==> src/rtl/imem_boot_loader_pkg.sv <==
// rtl/imem_boot_loader_pkg.sv - state encodings and defaults shared by the boot loader files
package imem_boot_loader_pkg;

  localparam logic [2:0] S_IDLE   = 3'd0;
  localparam logic [2:0] S_CNT_HI = 3'd1;
  localparam logic [2:0] S_CNT_LO = 3'd2;
  localparam logic [2:0] S_DATA   = 3'd3;
  localparam logic [2:0] S_WRITE  = 3'd4;
  localparam logic [2:0] S_CHECK  = 3'd5;
  localparam logic [2:0] S_DONE   = 3'd6;
  localparam logic [2:0] S_ERROR  = 3'd7;

  localparam logic [7:0] DEFAULT_MAGIC = 8'hA5;

  // Busy covers every state from the count bytes through the checksum byte.
  function automatic logic is_busy_state(input logic [2:0] s);
    return (s >= S_CNT_HI) && (s <= S_CHECK);
  endfunction

endpackage

==> src/rtl/imem_boot_loader_word_assembler.sv <==
// rtl/imem_boot_loader_word_assembler.sv - MSB-first byte to 32-bit word shifter
module imem_boot_loader_word_assembler (
  input  logic        Clock,
  input  logic        NReset,
  input  logic        i_shift,
  input  logic [7:0]  i_byte,
  input  logic        i_clear,
  output logic [31:0] o_word,
  output logic        o_full
);

  logic [23:0] r_shift;
  logic [1:0]  r_byte_cnt;

  // o_word is the word as it stands once the presented byte is shifted in.
  assign o_word = {r_shift, i_byte};
  assign o_full = (r_byte_cnt == 2'd3);

  always_ff @(posedge Clock or negedge NReset) begin
    if (!NReset) begin
      r_shift    <= 24'h0;
      r_byte_cnt <= 2'd0;
    end else if (i_clear) begin
      r_shift    <= 24'h0;
      r_byte_cnt <= 2'd0;
    end else if (i_shift) begin
      r_shift    <= {r_shift[15:0], i_byte};
      r_byte_cnt <= r_byte_cnt + 2'd1;
    end
  end

endmodule

==> src/rtl/imem_boot_loader.sv <==
// rtl/imem_boot_loader.sv - framed byte stream loader for instruction memory, gates CPU reset
module imem_boot_loader
  import imem_boot_loader_pkg::*;
#(
  parameter int          DEPTH_WORDS  = 256,
  parameter logic [31:0] BASE_ADDRESS = 32'h0,
  parameter logic [7:0]  MAGIC        = DEFAULT_MAGIC
) (
  input  logic        Clock,
  input  logic        NReset,
  input  logic        ByteValid,
  input  logic [7:0]  ByteData,
  output logic        ByteReady,
  output logic        MemWriteEnable,
  output logic [31:0] MemAddress,
  output logic [31:0] MemWriteData,
  output logic        CpuNReset,
  output logic        Busy,
  output logic        Done,
  output logic        Error
);

  localparam int IDX_W = $clog2(DEPTH_WORDS + 1);

  logic [2:0]       r_state;
  logic [15:0]      r_count;
  logic [IDX_W-1:0] r_index;
  logic [7:0]       r_xor;
  logic             r_ready, r_we, r_cpu_nrst, r_busy, r_done, r_err;
  logic [31:0]      r_addr, r_wdata;

  logic [2:0]       w_next;
  logic             w_acc, w_magic_acc, w_full, w_cnt_over, w_idx_last;
  logic [15:0]      w_cnt;
  logic [IDX_W-1:0] w_idx_next;
  logic [31:0]      w_word;

  assign w_acc       = ByteValid && r_ready;
  assign w_magic_acc = w_acc && (ByteData == MAGIC) &&
                       ((r_state == S_IDLE) || (r_state == S_DONE) || (r_state == S_ERROR));
  assign w_cnt       = {r_count[15:8], ByteData};
  assign w_cnt_over  = 32'(w_cnt) > 32'(DEPTH_WORDS);
  assign w_idx_next  = r_index + IDX_W'(1);
  assign w_idx_last  = (16'(w_idx_next) == r_count);

  imem_boot_loader_word_assembler u_asm (
    .Clock  (Clock),
    .NReset (NReset),
    .i_shift(w_acc && (r_state == S_DATA)),
    .i_byte (ByteData),
    .i_clear(w_magic_acc),
    .o_word (w_word),
    .o_full (w_full)
  );

  always_comb begin
    w_next = r_state;
    case (r_state)
      S_CNT_HI: if (w_acc) w_next = S_CNT_LO;
      S_CNT_LO: begin
        if (w_acc) begin
          if (w_cnt_over)        w_next = S_ERROR;
          else if (w_cnt == '0)  w_next = S_CHECK;
          else                   w_next = S_DATA;
        end
      end
      S_DATA:   if (w_acc && w_full) w_next = S_WRITE;
      S_WRITE:  w_next = w_idx_last ? S_CHECK : S_DATA;
      S_CHECK:  if (w_acc) w_next = (ByteData == r_xor) ? S_DONE : S_ERROR;
      default:  if (w_magic_acc) w_next = S_CNT_HI;
    endcase
  end

  always_ff @(posedge Clock or negedge NReset) begin
    if (!NReset) begin
      r_state    <= S_IDLE;
      r_count    <= 16'h0;
      r_index    <= '0;
      r_xor      <= 8'h0;
      r_ready    <= 1'b0;
      r_we       <= 1'b0;
      r_cpu_nrst <= 1'b0;
      r_busy     <= 1'b0;
      r_done     <= 1'b0;
      r_err      <= 1'b0;
      r_addr     <= 32'h0;
      r_wdata    <= 32'h0;
    end else begin
      // Status outputs are registered from the next state so they line up with it.
      r_state    <= w_next;
      r_ready    <= (w_next != S_WRITE);
      r_we       <= (w_next == S_WRITE);
      r_cpu_nrst <= (w_next == S_DONE);
      r_done     <= (w_next == S_DONE);
      r_err      <= (w_next == S_ERROR);
      r_busy     <= is_busy_state(w_next);

      if (w_magic_acc) begin
        r_xor   <= 8'h0;
        r_index <= '0;
      end
      if (w_acc) begin
        case (r_state)
          S_CNT_HI: begin
            r_count[15:8] <= ByteData;
            r_xor         <= r_xor ^ ByteData;
          end
          S_CNT_LO: begin
            r_count[7:0] <= ByteData;
            r_xor        <= r_xor ^ ByteData;
          end
          S_DATA: begin
            r_xor <= r_xor ^ ByteData;
            if (w_full) begin
              r_wdata <= w_word;
              r_addr  <= BASE_ADDRESS + 32'({r_index, 2'b00});
            end
          end
          default: ;
        endcase
      end
      if (r_state == S_WRITE) r_index <= w_idx_next;
    end
  end

  assign ByteReady      = r_ready;
  assign MemWriteEnable = r_we;
  assign MemAddress     = r_addr;
  assign MemWriteData   = r_wdata;
  assign CpuNReset      = r_cpu_nrst;
  assign Busy           = r_busy;
  assign Done           = r_done;
  assign Error          = r_err;

endmodule

==> config.mk <==
export PLATFORM = asap7
export DESIGN_NAME = imem_boot_loader
export DESIGN_NICKNAME = d
export VERILOG_FILES = /design/src/rtl/imem_boot_loader_pkg.sv /design/src/rtl/imem_boot_loader_word_assembler.sv /design/src/rtl/imem_boot_loader.sv
export SDC_FILE = /design/constraint.sdc
export NUM_CORES = 1
export LEC_CHECK = 0
export BUFFER_PORTS_ARGS = -buffer_cell BUFx4_ASAP7_75t_R
export CORE_ASPECT_RATIO = 0.7
export CORE_MARGIN = 1
export CORE_UTILIZATION = 41
export CORNER = TC
export CTS_BUF_LIST = BUFx16f_ASAP7_75t_R
export DETAILED_ROUTE_END_ITERATION = 7
export HOLD_SLACK_MARGIN = 2.0
export PLACE_DENSITY = 0.62
export SLEW_MARGIN = 10
export SYNTH_ARGS = -nofsm -noshare
export SYNTH_HDL_FRONTEND = slang
export SYNTH_SLANG_ARGS = --single-unit
==> constraint.sdc <==
# times in ps, capacitances in fF
create_clock -name Clock -period 888 [get_ports Clock]
set_clock_uncertainty 10 [all_clocks]
set_input_delay 222 -clock Clock [delete_from_list [all_inputs] [get_ports Clock]]
set_output_delay 222 -clock Clock [all_outputs]
set_load 5 [all_outputs]
==> results of run 1 <==
through the flow:
step           std cells  setup slack (ps)  util (%)  hold slack [ps]
2_1_floorplan        683               392         -             49.2
3_3_place_gp         765               255      46.4             51.4
3_5_place_dp         765               247      46.4             52.3
4_1_cts              781               299      48.3             50.0
5_1_grt              783               277      48.6             53.2
6_report             783               295      48.6             50.6
cell usage in the layout (no fill, tap or decap):
cell type and count:
AND2x2 6, AND3x1 11, AND3x2 1, AND4x1 1
AO21x1 38, AO221x1 1, AO22x1 1, AO32x1 1
AOI21x1 1, BUFx16f 11, BUFx3 2, BUFx4 57
CKINVDCx5p33 1, DFFASRHQNx1 108, INVx1 63, INVx2 3
INVx3 2, INVx4 1, INVx6 2, NAND2x1 59
NAND2x2 2, NAND3x1 1, NOR2x1 28, NOR3x1 1
OA211x2 5, OA21x2 58, OAI21x1 24, OAI22x1 9
OR2x2 5, OR3x1 31, OR4x1 11, OR5x1 5
TIEHIx1 108, TIELOx1 23, XNOR2x2 13, XOR2x2 3
metal layers:
metal	up-vias	track usage, %	share of wire [%]
M7	-	0	0
M2	2900	19.4	45
M1	1921	-	-
M5	2	1.82	2.7
M6	0	0	0
M3	268	11.8	42
M4	48	2.74	11
registers in the layout, summed over array words and instances, names as in the netlist:
| register | cells |
|---|---|
| MemWriteData | 32 |
| u_asm.r_shift | 24 |
| r_count | 16 |
| MemAddress | 9 |
| r_index | 9 |
| r_xor | 8 |
| r_state | 3 |
| u_asm.r_byte_cnt | 2 |
| Busy | 1 |
| ByteReady | 1 |
| Done | 1 |
| Error | 1 |
| MemWriteEnable | 1 |
power by group through the flow:
stage	logic, mW	registers [mW]	clock network [mW]
2_1_floorplan	0.300	0.280	0
3_3_place_gp	0.346	0.300	0
3_5_place_dp	0.349	0.301	0
4_1_cts	0.351	0.299	0.134
5_1_grt	0.366	0.303	0.138
6_report	0.350	0.298	0.132
cell families (layout without fill, tap and decap cells):
family	Yosys count	after routing	synth area share, %
AOI/OAI and AO/OA	138	138	17.9
DFF	108	108	50.8
and+or+nand+nor	162	162	18.3
other	2	131	0.108
xor gates and xnor gates	16	16	3.18
buffers and inverters	128	142	9.71
final cells by class:
cell class / count / area, sq um / share of cell area, %
Clock inverter: 7 / 0.831 / 0.882
Timing Repair Buffer: 61 / 6.63 / 7.04
Inverter: 65 / 2.89 / 3.06
Tie cell: 131 / 5.73 / 6.08
Clock buffer: 9 / 2.89 / 3.06
Multi-Input combinational cell: 316 / 31.8 / 33.7
Sequential cell: 108 / 40.9 / 43.5
Tap cell: 86 / 2.51 / 2.66
worst paths after layout:
check,to,start,cells after the start
max,MemAddress[7],ByteValid,7
max in group asynchronous,u_asm.r_shift[2],NReset,4
min in group asynchronous,MemAddress[9],NReset,1
min,u_asm.r_shift[8],u_asm.r_shift[0],1
min reg2reg,u_asm.r_shift[8],u_asm.r_shift[0],1
max reg2reg,MemAddress[7],r_state[1],7
==> results_dict.tcl, run 1 <==
set metrics [dict create \
    ios 81 \
    wl_m4_um 157 \
    timing.final.crit_period_ps 593 \
    gp_congestion 0.543 \
    ys_seq_area_share_pct 50.8 \
    rows 43 \
    r2r_slack_ps 389 \
    required_ps 906 \
    worstSetupStartpointType "input pin" \
    endpoint_kind "flop" \
    period_share_pct 66.7 \
    synth_flop_cell "DFFASRHQNx1" \
    drv_slew 0 \
    fin_tns_setup_ps 0 \
    grt_overflow 0 \
    clk_latency_ps 50 \
    wl_m3_um 630 \
    fillers 1017 \
    final_area_sq_um 94.2 \
    p_int_mw 0.481 \
    cp_max_fo 63 \
    outcome "completed" \
    async_reset_ff_share_pct 100 \
    synth_seq_cells 108 \
    dieArea_sq_um 258 \
    area_growth_pct 16.8 \
    cts_root_buf "BUFx16f" \
    finalHoldViolCount 0 \
    fin_nets 703 \
    start_util_pct 41.6 \
    syn_inst 554 \
    synth_commonest_cells "DFFASRHQNx1 (108), INVx1 (64), NAND2x1 (59)" \
    synth_area_sq_um 80.6 \
    crit_type "input pin to flop" \
    dr.pass1.iters 3 \
    grt_start_max_net_pins 79 \
    cts_setup_buffers 0 \
    ys_types 33 \
    tightestPinTransition_ps 228 \
    die_h_um 13.7 \
    max_cap_violations 0 \
    worstPathArrival_ps 610 \
    critPathSlowestCell "AND3x1" \
    cts_buffers 9 \
    power.switching_mw 0.299 \
    cts_hold_buf 0 \
    wl_per_cell_um 1.91 \
    setup_viol_count_final 0 \
    cts_resized 0 \
    cpPeakStageDelay_ps 84 \
    finalPower_mw 0.780 \
    drive_above_1_share_pct 24.7 \
    wl_m2_um 666 \
    seq_power_share_pct 38.2 \
    cts_max_level 3 \
    path_buf_inv 3 \
    combPwrFrac_pct 44.9 \
    yosysTopAreaCell "DFFASRHQNx1" \
    yosysTopAreaCellShare_pct 50.8 \
    leakagePower_nw 61.6 \
    swShare_pct 38.3 \
    core_sq_um 194 \
    yosys-top-cells-area "DFFASRHQNx1 (51%), OA21x2 (7.3%), NAND2x1 (6.4%)" \
    p_clk_share_pct 16.9 \
    drc 0 \
    hp-class "flop to flop" \
    ant_nets 0 \
    avgSynthCellArea_sq_um 0.146 \
    synth_most_common_cell "DFFASRHQNx1" \
    io_buffers 57 \
    clock_path_buffers 2 \
    clock-sinks 108 \
    cts_tree "done" \
    crit_chain "BUFx4 > AND2x2 > AND3x1 > NAND2x1 > INVx3 > BUFx3 > OA21x2" \
    diodes 0 \
    die_x_um 18.8 \
    slew_headroom_pct 28.8 \
    yosys_warnings 1 \
    grt_pass1_wl_um 2380 \
    grt_pass1_vias 4646 \
    drt-total-wl_um 1500 \
    vias 5139 \
    max_freq_ghz 1.69 \
    via_per_inst 6.56 \
    vdd_drop_max_mv 3.81 \
    placed_area_sq_um 89.8 \
    hpwl_um 1050 \
    clkTransAtPathRegs_ps 14 \
    grt_setup_unrepaired "no" \
    gr-usage-all-layers_pct 7.16 \
    crit_family "simple AND/OR/NAND/NOR gates" \
    drt_iter0_drc 164 \
    power_density_nw_per_um2 8280 \
]
Note: power is estimated with default switching activity, not from simulation.
==> run 2: changes to the inputs <==
Settings changed: ABC_AREA set to 1, PLACE_DENSITY 0.62 to 0.61.
Clock period 888 ps to 580 ps, I/O delays scaled along.
==> results_dict.tcl, run 2 <==
set metrics [dict create \
    outcome "completed" \
    final_cell_mix "INVx1 (119), DFFASRHQNx1 (108), TIEHIx1 (108), AO21x1 (63), BUFx4 (57)" \
    synth_commonest_cells "INVx1 (118), DFFASRHQNx1 (108), AO21x1 (63)" \
    synth_most_common_cell "INVx1" \
    max_freq_ghz 2.27 \
    setup_viol_count_final 0 \
    gr-usage-all-layers_pct 8.01 \
    yosys-top-cells-area "DFFASRHQNx1 (49%), AO21x1 (6.6%), INVx1 (6.2%)" \
    hp-class "flop to flop" \
    clock_path_buffers 2 \
    dr.pass1.iters 4 \
    max_cap_violations 0 \
    required_ps 600 \
    yosysTopAreaCellShare_pct 48.9 \
    tightestPinTransition_ps 187 \
    grt_start_max_net_pins 90 \
    mostFrequentLayoutCell "INVx1" \
    die_h_um 14.0 \
    grt_pass1_vias 5129 \
    slew_headroom_pct 41.4 \
    yosys_warnings 1 \
    wl_per_cell_um 2.02 \
    cts_root_buf "BUFx16f" \
    io_buffers 57 \
    yosysTopAreaCell "DFFASRHQNx1" \
    clkTransAtPathRegs_ps 13 \
    largest_reg_flops 32 \
    period_share_pct 75.9 \
    clock-sinks 108 \
    timing.final.crit_period_ps 440 \
    ios 81 \
    drt_iter0_drc 187 \
    worstPathArrival_ps 461 \
    power_density_nw_per_um2 11400 \
    finalHoldViolCount 0 \
    die_x_um 19.1 \
    ys_types 35 \
    worstSetupStartpointType "input pin" \
    start_util_pct 42.4 \
    cts_resized 0 \
    vias 5716 \
    fin_nets 768 \
    grt_setup_unrepaired "no" \
    fillers 1038 \
    ant_nets 0 \
    drt-total-wl_um 1710 \
    min_path_cells 2 \
    final_area_sq_um 98.5 \
    drive_above_1_share_pct 16.9 \
    synth_area_sq_um 83.7 \
    hpwl_um 1230 \
    leakagePower_nw 66.1 \
    grt_pass1_wl_um 2700 \
    vdd_drop_max_mv 3.28 \
    via_per_inst 6.74 \
    core_sq_um 197 \
    rows 43 \
    grt_overflow 0 \
    cts_buffers 9 \
    cp_max_fo 32 \
    drc 0 \
    ys_seq_area_share_pct 48.9 \
    cts_setup_buffers 0 \
    synth_flop_cell "DFFASRHQNx1" \
    drv_slew 0 \
    area_growth_pct 17.7 \
    endpoint_kind "flop" \
    clk_latency_ps 50 \
    diodes 0 \
    syn_inst 606 \
    r2r.worst_path.cells 8 \
    dieArea_sq_um 266 \
    cts_max_level 3 \
    crit_type "input pin to flop" \
    cts_hold_buf 0 \
    cts_tree "done" \
    avgSynthCellArea_sq_um 0.138 \
    fin_tns_setup_ps 0 \
    gp_congestion 0.569 \
    placed_area_sq_um 94.0 \
    async_reset_ff_share_pct 100 \
    synth_seq_cells 108 \
]
run 2: cell families after synthesis:
family,share of synthesized area [%]
buffers and inverters,11.3
other,0.104
xor gates and xnor gates,3.26
AOI/OAI and AO/OA,15.4
DFF,48.9
and+or+nand+nor,21.0
run 2: path summary, 6_finish.rpt:
kind	slack [ps]	endpoint	from
worst min-delay path	58	u_asm.r_shift[18]	u_asm.r_shift[18]
max in group asynchronous	356	r_index[7]	NReset
worst max register to register	167	Busy	r_state[2]
worst min register to register	58	u_asm.r_shift[18]	u_asm.r_shift[18]
worst max-delay path	140	u_asm.r_byte_cnt[0]	ByteValid
min in group asynchronous	104	MemWriteData[23]	NReset
run 2: layout make-up:
class                   count  area (sq um)  area share (%)
clock inverters             7         0.744           0.755
repair buffers             64          7.19            7.30
inverters                 120          5.29            5.37
tie cells                 131          5.73            5.82
multi-input cells         323          33.2            33.7
flip-flops and latches    108          40.9            41.6
well taps                  86          2.51            2.55
clock buffers               9          2.89            2.93
run 2: where the power goes:
part / total, mW / switching [mW] / internal [mW]
Clock: 0.209 / 0.0942 / 0.115
Combinational: 0.528 / 0.312 / 0.216
Sequential: 0.385 / 0.0531 / 0.332
Total: 1.12 / 0.459 / 0.662
run 2: metal layers:
metal	GRT usage, %	vias up	routed length (um)
M5	1.92	0	38
M4	2.66	43	191
M1	-	2094	-
M2	22.4	3228	783
M7	0	-	0
M6	0	0	0
M3	12.9	351	699
run 2: worst max-delay path, cell delays in order:
cell,delay (ps)
BUFx4,23
INVx1,11
NOR2x1,34
BUFx3,54
AND3x1,30
NOR2x1,86
NOR2x1,35
INVx1,15
OA21x2,23
run 2: through the flow:
step           total power [mW]  setup slack (ps)  hold WS [ps]  std cells  util, %
2_1_floorplan             0.816               195          56.1        735        -
4_1_cts                    1.12               145          57.5        846     49.4
5_1_grt                    1.16               133          59.4        848     49.9
3_3_place_gp              0.911               103          58.0        830     47.6
3_5_place_dp              0.915              95.0          57.9        830     47.6
6_report                   1.12               140          57.8        848     49.9
==> run 3: changes to the inputs <==
Settings changed: PLACE_DENSITY 0.61 to 0.64.
Clock period 580 ps to 370 ps, I/O delays scaled along.
==> results_dict.tcl, run 3 (synthesized netlist as in run 2, its figures left out) <==
set metrics [dict create \
    grt_overflow 0 \
    power_density_nw_per_um2 17800 \
    dr.pass1.iters 4 \
    finalHoldViolCount 0 \
    seq_power_share_pct 33.7 \
    period_share_pct 94.6 \
    diodes 0 \
    drt_iter0_drc 146 \
    area_growth_pct 18.9 \
    clkTransAtPathRegs_ps 14 \
    cts_root_buf "BUFx16f" \
    wl_m2_um 766 \
    start_util_pct 42.4 \
    cts_hold_buf 0 \
    setup_viol_count_final 0 \
    p_clk_share_pct 18.4 \
    gr-usage-all-layers_pct 8.18 \
    fin_nets 782 \
    outcome "completed" \
    leakagePower_nw 67.0 \
    critPathSlowestCell "DFFASRHQNx1" \
    grt_pass1_vias 5270 \
    swShare_pct 40.8 \
    drc 0 \
    combPwrFrac_pct 47.8 \
    worstSetupStartpointType "flop" \
    grt_start_max_net_pins 61 \
    core_sq_um 197 \
    fillers 1027 \
    dp_cells 845 \
    power.switching_mw 0.725 \
    dieArea_sq_um 266 \
    gp_congestion 0.557 \
    grt_setup_unrepaired "no" \
    cp_max_fo 4 \
    wl_per_cell_um 2.04 \
    cpPeakStageDelay_ps 74 \
    grt_pass1_wl_um 2760 \
    vias 5825 \
    wl_m4_um 198 \
    mostFrequentLayoutCell "INVx1" \
    die_x_um 19.1 \
    cts_buffers 9 \
    max_freq_ghz 2.86 \
    max_cap_violations 0 \
    worstPathArrival_ps 371 \
    cts_tree "done" \
    largest_reg_flops 32 \
    required_ps 391 \
    wl_m3_um 755 \
    vdd_drop_max_mv 5.46 \
    clk_latency_ps 51 \
    instances_no_fill 862 \
    crit_type "flop to flop" \
    rows 43 \
    path_buf_inv 1 \
    via_per_inst 6.76 \
    crit_cells 12 \
    hpwl_um 1290 \
    p_int_mw 1.05 \
    io_buffers 57 \
    ant_nets 0 \
    ios 81 \
    final_cell_mix "INVx1 (119), DFFASRHQNx1 (108), TIEHIx1 (108), AO21x1 (63), BUFx4 (57)" \
    cts_max_level 3 \
    fin_tns_setup_ps 0 \
    crit_family "simple AND/OR/NAND/NOR gates" \
    crit_path_frequent_cell "NOR2x1" \
    drive_above_1_share_pct 18.6 \
    clock_path_buffers 2 \
    timing.final.crit_period_ps 350 \
    crit_chain "NOR2x1 > NAND2x2 > INVx1 > NAND2x2 > NOR2x1 > OAI21x1 > NAND2x2 > NOR2x1 > NAND3x1 > OAI21x1 > OAI21x1 > NOR2x1" \
    clock-sinks 108 \
    endpoint_kind "flop" \
    hp-class "input pin to asynchronous set/reset pin" \
    drt-total-wl_um 1760 \
    drv_slew 0 \
    r2r.worst_path.cells 12 \
    die_h_um 14.0 \
    tightestPinTransition_ps 178 \
    slew_headroom_pct 44.3 \
]
run 3: cell types whose count changed in the layout (fill, tap and decap cells not counted):
cell / before / now
BUFx6f: 1 / 2
INVx6: 3 / 0
CKINVDCx6p67: 0 / 1
BUFx3: 4 / 19
INVx4: 0 / 1
BUFx24: 2 / 0
INVx5: 2 / 3
NAND2x2: 8 / 9
NAND2x1: 30 / 29
INVx8: 1 / 0
CKINVDCx8: 0 / 1
run 3: what timing repair did:
action / 4_1_cts / 5_1_grt
setup endpoints to repair: 0 / 1
setup buffers: 0 / 1
endpoints found under the hold margin: 0 / 0
resized for setup: 0 / 1
run 3: worst paths after layout:
path,startpoint,endpoint,slack (ps)
max in group asynchronous,NReset,MemWriteData[7],197
worst max register to register,r_index[5],Done,20
worst max-delay path,r_index[5],Done,20
worst min register to register,u_asm.r_shift[18],u_asm.r_shift[18],57
min in group Clock,u_asm.r_shift[18],u_asm.r_shift[18],57
worst min-delay path,NReset,MemAddress[9],53
run 3: per-stage QoR:
step                setup slack [ps]  utilization (%)  power [mW]  hold WS [ps]  cell area (sq um)
floorplan                       37.1                -        1.28          56.1               89.4
global placement                19.6             48.3        1.44          57.8               95.4
detailed placement              9.42             48.3        1.45          57.7               95.4
CTS                             15.9             50.3        1.78          52.6               99.4
global route                    1.47             50.4        1.84          52.6               99.5
finish                          20.1             50.4        1.78          53.4               99.5
run 3: cell type report:
type | instances | area (sq um) | share of cell area [%]
flip-flops and latches | 108 | 40.9 | 41.1
multi-input cells | 323 | 33.3 | 33.4
repair buffers | 78 | 7.77 | 7.81
tie cells | 131 | 5.73 | 5.76
inverters | 120 | 5.29 | 5.32
clock buffers | 9 | 2.89 | 2.90
well taps | 86 | 2.51 | 2.52
clock inverters | 7 | 1.11 | 1.11
run 3: power by group through the flow:
| stage | combinational [mW] | sequential (mW) | clock [mW] |
|---|---|---|---|
| after global routing | 0.892 | 0.607 | 0.340 |
| after floorplan | 0.687 | 0.592 | 0 |
| after global placement | 0.838 | 0.605 | 0 |
| after detailed placement | 0.847 | 0.607 | 0 |
| after CTS | 0.850 | 0.600 | 0.330 |
| final | 0.850 | 0.599 | 0.327 |
run 3: layer usage:
layer | GRT usage (%) | part of all wire, % | up-vias
M6 | 0 | 0 | 0
M2 | 22.2 | 44 | 3271
M5 | 1.87 | 2.1 | 0
M4 | 2.54 | 11 | 53
M1 | - | - | 2122
M3 | 13.9 | 43 | 379
M7 | 0 | 0 | -
run 3: worst reg2reg max path: stages, from the launching register on:
cell,delay (ps)
DFFASRHQNx1,74
NOR2x1,34
NAND2x2,30
INVx1,20
NAND2x2,24
NOR2x1,19
OAI21x1,20
NAND2x2,15
NOR2x1,15
NAND3x1,17
OAI21x1,23
OAI21x1,19
NOR2x1,13
